==> config.mk <==
export PLATFORM = asap7
export DESIGN_NAME = alu_instr_encoder
export DESIGN_NICKNAME = d
export VERILOG_FILES = /design/src/rtl/alu_instr_encoder.sv
export SDC_FILE = /design/constraint.sdc
export NUM_CORES = 1
export LEC_CHECK = 0
export BUFFER_PORTS_ARGS = -buffer_cell BUFx2_ASAP7_75t_R
export CORE_UTILIZATION = 50
export CORNER = TC
export CTS_BUF_LIST = BUFx16f_ASAP7_75t_R
export DETAILED_ROUTE_END_ITERATION = 6
export GPL_TIMING_DRIVEN = 0
export HOLD_SLACK_MARGIN = 12.0
export PLACE_DENSITY = 0.74
export SLEW_MARGIN = 15
export SYNTH_ARGS = -nofsm -noshare
export SYNTH_HDL_FRONTEND = slang
export SYNTH_SLANG_ARGS = --single-unit
==> constraint.sdc <==
# times in ps, capacitances in fF
create_clock -name clk -period 347 [get_ports clk]
set_input_delay 0 -clock clk [delete_from_list [all_inputs] [get_ports clk]]
set_output_delay 0 -clock clk [all_outputs]
set_load 0.5 [all_outputs]
==> src/rtl/alu_instr_encoder.sv <==
// alu_instr_encoder: encodes ALU requests into RV32I R/I-type words and
// queues them in a small output FIFO; flags illegal requests and counts
// delivered instructions.
module alu_instr_encoder #(
    parameter int unsigned DEPTH = 2
) (
    input  logic        clk,
    input  logic        reset,
    input  logic        in_valid,
    output logic        in_ready,
    input  logic [2:0]  in_alu_ctrl,
    input  logic        in_imm_sel,
    input  logic [4:0]  in_rd,
    input  logic [4:0]  in_rs1,
    input  logic [4:0]  in_rs2,
    input  logic [11:0] in_imm,
    output logic        out_valid,
    input  logic        out_ready,
    output logic [31:0] out_instr,
    output logic        err,
    input  logic        err_clr,
    output logic [15:0] instr_count
);

    localparam int unsigned AW = $clog2(DEPTH);
    localparam int unsigned CW = AW + 1;

    localparam logic [6:0] OP_R = 7'b0110011;
    localparam logic [6:0] OP_I = 7'b0010011;

    logic [31:0]   mem [DEPTH];
    logic [AW-1:0] wr_ptr;
    logic [AW-1:0] rd_ptr;
    logic [CW-1:0] count;

    logic [2:0]    funct3;
    logic [6:0]    funct7;
    logic          illegal;
    logic [31:0]   enc_word;
    logic          accept;
    logic          push;
    logic          pop;
    logic          full;

    // Decode the ALU control into funct3/funct7 and detect illegal requests
    always_comb begin
        funct3  = 3'b000;
        funct7  = 7'b0000000;
        illegal = 1'b0;
        case (in_alu_ctrl)
            3'b000: funct3 = 3'b000;
            3'b001: begin
                funct3  = 3'b000;
                funct7  = 7'b0100000;
                illegal = in_imm_sel;
            end
            3'b010: funct3 = 3'b111;
            3'b011: funct3 = 3'b110;
            3'b101: funct3 = 3'b010;
            default: illegal = 1'b1;
        endcase
    end

    // Assemble the instruction word for the selected format
    always_comb begin
        if (in_imm_sel) begin
            enc_word = {in_imm, in_rs1, funct3, in_rd, OP_I};
        end else begin
            enc_word = {funct7, in_rs2, in_rs1, funct3, in_rd, OP_R};
        end
    end

    // Handshake qualifiers; ready is held low while reset is asserted
    always_comb begin
        full      = (count == CW'(DEPTH));
        in_ready  = ~full & ~reset;
        out_valid = (count != '0);
        accept    = in_valid & in_ready;
        push      = accept & ~illegal;
        pop       = out_valid & out_ready;
        out_instr = out_valid ? mem[rd_ptr] : 32'h0000_0000;
    end

    // FIFO storage and pointers
    always_ff @(posedge clk or posedge reset) begin
        if (reset) begin
            for (int i = 0; i < int'(DEPTH); i++) begin
                mem[i] <= 32'h0000_0000;
            end
            wr_ptr <= '0;
            rd_ptr <= '0;
            count  <= '0;
        end else begin
            if (push) begin
                mem[wr_ptr] <= enc_word;
                wr_ptr      <= wr_ptr + AW'(1);
            end
            if (pop) begin
                rd_ptr <= rd_ptr + AW'(1);
            end
            case ({push, pop})
                2'b10:   count <= count + CW'(1);
                2'b01:   count <= count - CW'(1);
                default: count <= count;
            endcase
        end
    end

    // Sticky error flag; a new illegal accept beats a same-cycle clear
    always_ff @(posedge clk or posedge reset) begin
        if (reset) begin
            err <= 1'b0;
        end else if (accept && illegal) begin
            err <= 1'b1;
        end else if (err_clr) begin
            err <= 1'b0;
        end
    end

    // Delivered-instruction counter, wraps naturally at 16 bits
    always_ff @(posedge clk or posedge reset) begin
        if (reset) begin
            instr_count <= 16'h0000;
        end else if (pop) begin
            instr_count <= instr_count + 16'd1;
        end
    end

endmodule
======== Word level (Yosys, flattened, before mapping) ========
Index checks and enable logic that the tools add are counted.
word-level totals
  register bits after elaboration ......... 85
  input bits .............................. 36
  output and inout port bits .............. 51
  logic and storage cells ................. 52
operators by class
  add/subtract/negate cells ............... 5
  order comparisons ....................... 3
  equality and inequality tests ........... 7
  muxes and demuxes ....................... 14
  bitwise operators ....................... 9
  reduce and logical (&&, ||, !) cells .... 7
operators by type and width
  cell                     count
  $mux W32                 6
  $bwmux W64               1
  $demux W32 S1            1
  $add A16 B1 Y16 const B  1
  $pmux W3 S3              1
  $eq A3 B2 Y1 const B     2
  $mux W6                  1
  $reduce_bool A2 Y1       3
  $and A1 B1 Y1            4
  $eq A2 B2 Y1 const B     2
  $ge A2 B2 Y1 const B     2
  $not A1 Y2               2
  $pmux W2 S2              1
  $reduce_or A4 Y1         1
  $eq A3 B1 Y1 const B     1
  $eq A3 B3 Y1 const B     1
  $logic_not A3 Y1         1
  $not A1 Y1               3
  $add A1 B1 Y1 const B    2
  $add A2 B1 Y2 const B    1
  $eq A2 B1 Y1 const B     1
  $logic_and A1 B1 Y1      2
  $lt A2 B1 Y1 const B     1
  $mux W1                  2
  other kinds (2)          2

======== Longest topological paths before layout ========
Gate-level depths: netlist (run 1).
  word-level depth ........................ 7
  gate-level depth with buffers ........... 7
  gate-level depth less buffers ........... 5

======== Least setup slack after synthesis (run 1) ========
OpenSTA, ideal clock, no wires.
  kind .................................... register to register
  from .................................... reg instr_count[1]
  to ...................................... reg instr_count[15]
  setup time .............................. 27.8 ps
  arrival ................................. 259.3 ps
  path slack .............................. 59.9 ps
  stages on the path, launching flop included .. 7
  clock period less this slack ............ 287.1 ps
  cells stage by stage .................... DFFASRHQNx1 OR4x1 OR5x1 BUFx6f OR4x1 NOR2x1 XNOR2x1
on the way
  cells in the longest elaborated chain, start to end .. 1
ends and longest elaborated chain
  item                      line  text
  start: declaration        22    output logic [15:0] instr_count
  start signal: assignment  125   instr_count <= instr_count + 16'd1;
  $add A16 B1 Y16           125
Every way passes these cells.
A chain may end at the register's enable or synchronous reset.

======== Worst setup path in the final report (run 1) ========
  from .................................... reg count[1]
  to ...................................... reg mem[39] (netlist name)
on the way
  cells in the longest elaborated chain, start to end .. 5
ends and longest elaborated chain
  item                            line  text
  start: declaration              34    logic [CW-1:0] count;
  start signal: assignment        102   2'b10: count <= count + CW'(1);
  start signal: assignment        103   2'b01: count <= count - CW'(1);
  start signal: assignment        104   default: count <= count;
  $eq A2 B2 Y1                    75    full = (count == CW'(DEPTH));
  $not A1 Y1                      76    in_ready = ~full & ~reset;
  $and A1 B1 Y1                   76
  $and A1 B1 Y1                   78    accept = in_valid & in_ready;
  $and A1 B1 Y1                   79    push = accept & ~illegal;
  end signal: indexed assignment  95    mem[wr_ptr] <= enc_word;
  end: declaration                31    logic [31:0] mem [DEPTH];
Every way passes these cells.

==> reports/qor.csv, run 1 <==
stage,metric,value,unit
status,outcome,"complete, no violations",
cts,Resized Gates After CTS,0,
routing,M3 wire len,573,um
setup_path,CP Data Required Time,378,ps
setup_path,CP startpoint kind,register,
timing,total negative slack,0,ps
yosys,syn_area_per_cell,0.144,um2
timing,worst slew pin tran,129,ps
finish,P&R area growth vs syn,32.7,%
finish,nets,653,
power,"Power, Total",1.43,mW
cts,Clock Tree Buf Depth,2,
finish,layout cell share with drive strength beyond 1,47.3,%
routing,vias per inst,6.06,
timing,Fin. Hold Viols,0,
power,Power Density,18800,nW/um2
min_path,Hold Path End,mem[25]$_DFFE_PP0P_,
routing,Pre-antenna DRT Iters,4,
routing,WL/cell,1.70,um
global_route,grt ovf,0,
timing,Final setup viols,0,
place,DP Worst Slack,45.6,ps
die,Core ar.,112,um2
die,chip width,12.7,um
setup_path,worst reg2reg path depth,8,
setup_path,worst setup path category,register to register,
timing,setup ws final,30.7,ps
cts,CTS tree,built,
timing,Layout Skew,3.61,ps
cts,Num CTS Buffers,9,
place,IO Port Bufs,83,
finish,"leading cell types in the layout, fill and taps excluded","155 x BUFx2, 83 x NAND2x1, 75 x DFFASRHQNx1, 75 x TIEHIx1, 56 x INVx1",
routing,M4 WL,126,um
cts,Post CTS Setup Buffer Count,0,
timing,RSZ-0062 raised after global routing,false,
global_route,pin count of the biggest net entering global routing,39,
place,Cells after DPL,635,
cts,root buffer cell,BUFx16f,
die,Starting Density,51.2,%
finish,Non-Filler Instances,699,
min_path,HP Class,primary input to register,
yosys,"Cell Area, Synth",57.3,um2
global_route,gr usage total,9.22,%
die,I/O Pins,87,
yosys,Synth warnings,1,
power,maximum vdd ir drop,0.00901,V
setup_path,worst-path fanout max,10,
timing,final period utilization,91.1,%
place,Final Wtd Congestion,0.539,
cts,CTS HTree Levels,3,
min_path,Hold Path Stages,4,
cts,Worst-Skew Late Latency,47,ps
timing,Pins Over Slew Limit,0,
finish,ant diodes,0,
cts,hold_buf cts,47,
yosys,Synth Register Bits,75,
power,leakage power total,52.8,nW
routing,Iteration-0 DRC Markers,63,
yosys,synth unique cells,28,
routing,vias post-DR,4235,
setup_path,critical path capture point type,register,
min_path,critical hold path startpoint,in_imm[5],
flow_run,max_cap viols,0,
yosys,Gate Count Post-Synth,397,
die,FP Rows,39,
routing,WL final,1190,um
setup_path,r2r endpoint,mem[39]$_DFFE_PP0P_,
place,detailed placement HPWL,839,um
global_route,vias in the first global route,4135,
timing,Tmin final,316,ps
die,Die Footprint,162,um2
routing,post-route ant nets,0,
setup_path,crit path DAT,347,ps
timing,Max Freq,3160,MHz
cts,clock transition at the registers of the reported paths,11,ps
routing,wl on M2,440,um
yosys,register area share after synthesis,49.6,%
die,die height,12.7,um
routing,residual DRC count,0,
timing,relative max-transition margin,59.7,%
finish,"most common cell after layout, fill and taps aside",BUFx2,
global_route,global-route wire length before repair,1940,um
setup_path,r2r startpoint,count[1]$_DFFE_PP0P_,
setup_path,register-to-register setup slack,31,ps
cts,clk sink count,75,
[logic make-up (layout without fill, tap and decap cells)]
kind of cell / Yosys count / count (layout) / share of synthesized area [%]
other cells: 2 / 78 / 0.153
buf+inv: 84 / 232 / 8.19
flops: 75 / 75 / 49.6
xor+xnor: 19 / 19 / 5.36
compound gates: 92 / 92 / 17.3
simple gates: 125 / 125 / 19.4
[cells in the mapped netlist]
master       count  share of area (%)
AND3x1           3               0.46
XNOR2x2         14                3.9
AO211x2          1               0.41
AOI21x1          1               0.20
AND2x4           1               0.25
OR3x1            8                1.2
OAI21x1          3               0.61
DFFASRHQNx1     75                 50
OR2x2            5               0.76
OA211x2         27                5.5
BUFx2           23                2.9
TIELOx1          1              0.076
AND2x2          14                2.1
BUFx4f           1               0.20
BUFx3            4               0.61
AND4x1           1               0.18
TIEHIx1          1              0.076
OR5x1            1               0.20
NAND2x1         83                 13
XOR2x2           3               0.84
NOR2x1           3               0.46
OR4x1            6                1.1
OA21x2          53                9.4
AO21x1           6               0.92
XNOR2x1          2               0.61
BUFx6f           1               0.25
OAI22x1          1               0.25
INVx1           55                4.2
[worst max path at each step]
stage / from / end / slack [ps] / depth (start not counted)
5_1_grt: count[1]$_DFFE_PP0P_ / mem[39]$_DFFE_PP0P_ / 22 / 8
3_3_place_gp: count[1]$_DFFE_PP0P_ / mem[54]$_DFFE_PP0P_ / 46 / 7
4_1_cts: count[1]$_DFFE_PP0P_ / mem[39]$_DFFE_PP0P_ / 31 / 8
3_5_place_dp: count[1]$_DFFE_PP0P_ / mem[53]$_DFFE_PP0P_ / 46 / 7
2_1_floorplan: instr_count[1]$_DFFE_PP0P_ / instr_count[15]$_DFFE_PP0P_ / 60 / 6
6_report: count[1]$_DFFE_PP0P_ / mem[39]$_DFFE_PP0P_ / 31 / 8
[worst max-delay path: stages (launching register included)]
cell and delay [ps]:
DFFASRHQNx1 77, INVx1 23, AO211x2 33, OR4x1 38, BUFx2 33, BUFx3 38, NAND2x1 16, OA21x2 23
BUFx2 17
[layout make-up]
cell class	count	area (um2)
tap	78	2.27
buffer	29	2.29
tie	78	3.41
timing repair buffer	133	9.94
clock inverter	6	0.321
sequential	75	28.4
clock buffer	9	2.89
fill	619	35.9
multi-input combinational	236	24.1
inverter	55	2.43
[metrics by stage]
stage	cell area [um2]	hold WS (ps)	utilization, %
6_report	76.1	12.1	68.0
5_1_grt	76.1	12.2	68.0
4_1_cts	76.0	12.4	67.8
3_5_place_dp	69.3	13.3	61.9
3_3_place_gp	69.0	13.1	61.6
2_1_floorplan	60.7	-5.27	-
[sequential cells by signal, indices dropped and copies added, names as in the netlist]
| register | flops |
|---|---|
| err | 1 |
| wr_ptr | 1 |
| rd_ptr | 1 |
| count | 2 |
| mem | 54 |
| instr_count | 16 |
[power breakdown]
part | internal [mW] | switching, mW | leakage (nW)
logic | 0.374 | 0.248 | 33.9
clock network | 0.181 | 0.104 | 4.86
registers | 0.429 | 0.0919 | 14.0
[per-layer routing]
metal,GRT usage (%),share of wire [%],vias up
M7,0,0,-
M5,2.75,3.9,0
M1,-,-,1616
M4,3.34,11,61
M3,18.4,48,271
M6,0,0,0
M2,21.0,37,2287
Power figures use the tool's default switching activity.
==> run 2: changes to the inputs <==
Settings changed: CTS_BUF_LIST BUFx16f_ASAP7_75t_R to BUFx8_ASAP7_75t_R, PLACE_DENSITY 0.74 to 0.81.
==> run 2 against run 1 <==
  * Sequential power about the same
  * Sequential share of layout area decreased by 0.95 points
  * Clock skew is 0.79 ps lower
  * First-iteration DRC count increased by 140%
  * Register-to-register slack worse by 9 ps
  * Critical path depth unchanged
  * Final cell count is 5.7% higher
  * Critical endpoint is now mem[43]$_DFFE_PP0P_
==> reports/qor.csv, run 2 (synthesis gave the netlist of run 1 again) <==
stage,metric,value,unit
cts,root buffer cell,BUFx8,
power,maximum vdd ir drop,0.00699,V
power,Comb power frac,47.5,%
routing,Pre-antenna DRT Iters,4,
setup_path,"Slowest-stage cell, CP",DFFASRHQNx1,
setup_path,CP startpoint,count[1]$_DFFE_PP0P_,
finish,Non-Filler Instances,739,
finish,P&R area growth vs syn,36.2,%
power,leakage power total,53.8,nW
die,Starting Density,51.2,%
setup_path,worst setup path category,register to register,
timing,total negative slack,0,ps
global_route,GR Layer Usage M3,20.3,%
routing,vias per inst,6.00,
die,FP Rows,39,
finish,nets,692,
cts,Post CTS Setup Buffer Count,0,
power,Clk pwr share,14.5,%
global_route,M4 track demand over resource,3.20,%
timing,Max Freq,3080,MHz
setup_path,CP startpoint kind,register,
global_route,M2 usage in global routing,20.2,%
setup_path,family with the most delay on the worst path,buffers and inverters,
finish,ant diodes,0,
cts,Worst-Skew Late Latency,53,ps
setup_path,worst-path fanout max,10,
routing,M4 WL,145,um
cts,clock transition at the registers of the reported paths,15,ps
cts,clk sink count,75,
setup_path,crit path to,mem[43]$_DFFE_PP0P_,
min_path,HP Class,primary input to register,
routing,Iteration-0 DRC Markers,152,
setup_path,CP max stage delay,79,ps
timing,Fin. Hold Viols,0,
status,outcome,"complete, no violations",
die,Die Footprint,162,um2
die,chip width,12.7,um
global_route,global-route wire length before repair,2000,um
timing,Tmin final,325,ps
place,detailed placement HPWL,860,um
timing,Pins Over Slew Limit,0,
finish,Fillers,574,
setup_path,critical path's most frequent cell,BUFx2,
routing,residual DRC count,0,
timing,worst slew pin tran,79.6,ps
global_route,vias in the first global route,4315,
setup_path,r2r endpoint,mem[43]$_DFFE_PP0P_,
place,IO Port Bufs,83,
cts,Clock Tree Buf Depth,2,
finish,layout cell share with drive strength beyond 1,50.4,%
place,Final Wtd Congestion,0.557,
global_route,pin count of the biggest net entering global routing,35,
routing,WL/cell,1.66,um
finish,Biggest register,mem,
setup_path,"Cell Chain, Critical Path","INVx1, AO211x2, OR4x1, BUFx2, BUFx3, NAND2x1, OA21x2, BUFx2",
setup_path,Levels on crit path,8,
cts,CTS tree,built,
setup_path,register-to-register setup slack,22,ps
setup_path,critical path capture point type,register,
cts,Num CTS Buffers,9,
die,I/O Pins,87,
timing,Final setup viols,0,
finish,"leading cell types in the layout, fill and taps excluded","193 x BUFx2, 83 x NAND2x1, 75 x DFFASRHQNx1, 75 x TIEHIx1, 57 x INVx1",
timing,RSZ-0062 raised after global routing,false,
setup_path,worst reg2reg path depth,8,
finish,"most common cell after layout, fill and taps aside",BUFx2,
power,P_int,0.929,mW
power,sw frac,32.0,%
cts,CTS HTree Levels,3,
place,Cells after DPL,636,
global_route,gr usage total,9.52,%
power,sequential power share,38.0,%
finish,flip-flop count of the largest register after layout,54,
setup_path,WP buf/inv,4,
global_route,layer with the highest usage,M3,
routing,post-route ant nets,0,
flow_run,max_cap viols,0,
finish,Final Util,69.7,%
finish,Largest regs,"mem (54), instr_count (16), count (2)",
routing,vias post-DR,4437,
routing,M3 wire len,635,um
global_route,grt ovf,0,
routing,WL final,1230,um
min_path,critical hold path startpoint,out_ready,
power,net switching power,0.438,mW
die,die height,12.7,um
setup_path,CP Data Required Time,382,ps
timing,Layout Skew,2.83,ps
timing,relative max-transition margin,75.1,%
timing,final period utilization,93.7,%
setup_path,r2r startpoint,count[1]$_DFFE_PP0P_,
setup_path,crit path DAT,360,ps
power,Power Density,17500,nW/um2
routing,wl on M2,406,um
die,Core ar.,112,um2
## run 2: changes by cell type in the layout (fill, tap and decap cells not counted)
cell and change:
BUFx12f +1, BUFx16f -9, BUFx2 +38, BUFx8 +11, INVx1 +1, INVx2 -2
## run 2: area by class of cell
class	count	area (um2)	share of cell area, %
sequential	75	28.4	36.4
multi-input combinational	236	24.1	30.9
timing repair buffer	172	13.0	16.6
tie	78	3.41	4.37
inverter	55	2.43	3.12
buffer	29	2.29	2.93
tap	78	2.27	2.91
clock buffer	11	1.92	2.46
clock inverter	5	0.248	0.317
## run 2: metal layers
| layer | part of all wire, % | vias up |
|---|---|---|
| M7 | 0 | - |
| M6 | 0 | 0 |
| M5 | 3.1 | 0 |
| M4 | 12 | 60 |
| M3 | 52 | 309 |
| M2 | 33 | 2373 |
| M1 | - | 1695 |
## run 2: worst min path at each step
stage / to / slack [ps] / cells past startpoint
final: instr_count[0]$_DFFE_PP0P_ / 14 / 4
after global placement: err$_DFFE_PP0P_ / 13 / 2
after global routing: rd_ptr$_DFFE_PP0P_ / 14 / 4
after CTS: instr_count[0]$_DFFE_PP0P_ / 12 / 4
after floorplan: err$_DFFE_PP0P_ / -5 / 1
after detailed placement: err$_DFFE_PP0P_ / 14 / 2
## run 2: worst min-delay path, stage by stage
cell and delay, ps:
BUFx2 13, BUFx2 21, NAND2x1 17, XNOR2x2 28
## run 2: through the flow
step	hold slack (ps)	instance area [um2]	total power [mW]	setup slack (ps)
finish	13.9	78.1	1.37	21.9
global route	13.5	78.1	1.42	15.2
CTS	12.4	78.1	1.37	24.1
detailed placement	13.7	69.6	1.14	44.2
global placement	13.1	69.0	1.13	47.6
floorplan	-5.27	60.7	0.969	59.9
## run 2: power by group through the flow
stage	combinational (mW)	sequential [mW]	clock, mW
after global placement	0.606	0.522	0
final	0.649	0.519	0.198
after detailed placement	0.615	0.523	0
after CTS	0.651	0.518	0.198
after global routing	0.684	0.525	0.208
after floorplan	0.455	0.514	0
## run 2: what timing repair did
item	CTS	global route
hold buffers	87	0
resized for setup	0	0
hold endpoints to repair	131	0
==> run 3: changes to the inputs <==
Settings changed: PLACE_DENSITY 0.81 to 0.86.
==> run 3 against run 2 <==
  * Power increased by 1.1%
  * Combinational power about the same
  * Maximum frequency decreased by 0.38%
  * Final cell count unchanged
  * Non-clock buffer count unchanged
  * Sequential power about the same
  * Clock skew decreased by 0.20 ps
  * Core utilization increased by 0.12 points
  * Routed wire length increased by 2.0%
  * Die area unchanged
  * Via count increased by 2.1%
  * Register-to-register slack about the same
==> reports/qor.csv, run 3 (synthesis gave the netlist of run 1 again) <==
stage,metric,value,unit
status,outcome,"complete, no violations",
finish,"most common cell after layout, fill and taps aside",BUFx2,
cts,clock transition at the registers of the reported paths,16,ps
timing,setup ws final,20.7,ps
setup_path,worst-path fanout max,10,
cts,Post CTS Setup Buffer Count,0,
routing,vias post-DR,4528,
finish,Largest regs,"mem (54), instr_count (16), count (2)",
cts,CTS tree,built,
finish,flip-flop count of the largest register after layout,54,
routing,M3 wire len,639,um
die,die height,12.7,um
timing,Pins Over Slew Limit,0,
setup_path,CP max stage delay,80,ps
cts,Clock Tree Buf Depth,2,
min_path,HP Class,primary input to register,
routing,vias per inst,6.13,
power,"Power, Total",1.38,mW
die,Die Footprint,162,um2
place,DP Worst Slack,40.4,ps
die,Core ar.,112,um2
cts,root buffer cell,BUFx8,
place,IO Port Bufs,83,
timing,Max Freq,3060,MHz
global_route,global-route wire length before repair,2030,um
finish,Fillers,558,
timing,Tmin final,326,ps
routing,Pre-antenna DRT Iters,3,
global_route,vias in the first global route,4313,
timing,total negative slack,0,ps
routing,residual DRC count,0,
timing,RSZ-0062 raised after global routing,false,
timing,final period utilization,94.0,%
cts,Num CTS Buffers,9,
routing,WL final,1250,um
finish,ant diodes,0,
cts,Worst-Skew Late Latency,53,ps
routing,M4 WL,139,um
flow_run,max_cap viols,0,
power,maximum vdd ir drop,0.00719,V
power,leakage power total,54.0,nW
setup_path,critical path capture point type,register,
global_route,pin count of the biggest net entering global routing,43,
timing,Layout Skew,2.63,ps
routing,WL/cell,1.69,um
finish,"leading cell types in the layout, fill and taps excluded","194 x BUFx2, 83 x NAND2x1, 75 x DFFASRHQNx1, 75 x TIEHIx1, 54 x INVx1",
setup_path,critical path's most frequent cell,BUFx2,
die,FP Rows,39,
finish,Biggest register,mem,
routing,wl on M2,412,um
routing,post-route ant nets,0,
global_route,grt ovf,0,
global_route,gr usage total,9.65,%
finish,layout cell share with drive strength beyond 1,50.8,%
timing,Final setup viols,0,
die,chip width,12.7,um
finish,nets,692,
timing,relative max-transition margin,54.8,%
timing,worst slew pin tran,145,ps
die,I/O Pins,87,
setup_path,crit path DAT,363,ps
timing,Fin. Hold Viols,0,
cts,clk sink count,75,
cts,Resized Gates After CTS,0,
place,detailed placement HPWL,859,um
cts,CTS HTree Levels,3,
setup_path,worst setup path category,register to register,
routing,Iteration-0 DRC Markers,126,
setup_path,"Cell Chain, Critical Path","INVx1, AO211x2, OR4x1, BUFx2, BUFx3, NAND2x1, OA21x2, BUFx2",
setup_path,CP startpoint kind,register,
finish,P&R area growth vs syn,36.5,%
place,Final Wtd Congestion,0.585,
die,Starting Density,51.2,%
setup_path,CP Data Required Time,383,ps
setup_path,"Slowest-stage cell, CP",DFFASRHQNx1,
power,Power Density,17700,nW/um2
-- run 3: changes by cell type in the layout (fill, tap and decap cells not counted) --
cell     before  now
BUFx16f       1    0
BUFx24        0    1
INVx1        57   54
INVx3         1    2
BUFx12f       1    0
INVx4         0    1
BUFx8        11   12
BUFx2       193  194
-- run 3: worst paths after layout --
| path | startpoint | to | slack, ps | cells after the start |
|---|---|---|---|---|
| max reg2reg | count[1]$_DFFE_PP0P_ | mem[41]$_DFFE_PP0P_ | 21 | 8 |
| min in group asynchronous | reset | instr_count[9]$_DFFE_PP0P_ | 28 | 6 |
| max | count[1]$_DFFE_PP0P_ | mem[41]$_DFFE_PP0P_ | 21 | 8 |
| min | in_alu_ctrl[1] | mem[46]$_DFFE_PP0P_ | 17 | 4 |
| min reg2reg | mem[4]$_DFFE_PP0P_ | mem[4]$_DFFE_PP0P_ | 58 | 1 |
| max in group asynchronous | reset | mem[20]$_DFFE_PP0P_ | 251 | 6 |
-- run 3: area by class of cell --
type	instances	area [um2]	share of cell area, %
sequential	75	28.4	36.3
multi-input combinational	236	24.1	30.8
timing repair buffer	172	12.9	16.5
tie	78	3.41	4.36
inverter	55	2.43	3.11
buffer	29	2.29	2.93
tap	78	2.27	2.91
clock buffer	12	2.10	2.68
clock inverter	4	0.277	0.354
-- run 3: timing repair --
action	CTS	global route
endpoints found under the setup margin	0	0
hold endpoints to repair	89	0
hold buffers	88	0
-- run 3: worst max-delay path, delay by kind of cell, from the launching register on --
family	cells	cell delay [ps]
AO/OA/AOI/OAI	2	57
AND/OR/NAND/NOR	2	55
buffers and inverters	4	113
flip-flops	1	80
-- run 3: per-stage QoR --
stage	instances	utilization, %	hold WS, ps	instance area, um2
detailed placement	635	62.0	13.1	69.5
CTS	739	69.9	15.4	78.3
global route	739	69.9	15.6	78.3
finish	739	69.9	17.5	78.3
floorplan	473	-	-5.27	60.7
global placement	634	61.6	13.7	69.0
-- run 3: power breakdown --
part	total (mW)	internal, mW	leakage [nW]	switching (mW)
clock network	0.212	0.121	3.15	0.0919
logic	0.651	0.392	36.9	0.258
registers	0.519	0.427	14.0	0.0923
total	1.38	0.940	54.0	0.442
-- run 3: per-layer routing --
layer / track usage (%) / share of wire [%] / vias to the layer above
M6: 0 / 0 / 0
M2: 21.1 / 33 / 2422
M1: - / - / 1694
M7: 0 / 0 / -
M3: 20.0 / 51 / 335
M4: 2.27 / 11 / 77
M5: 4.01 / 4.7 / 0
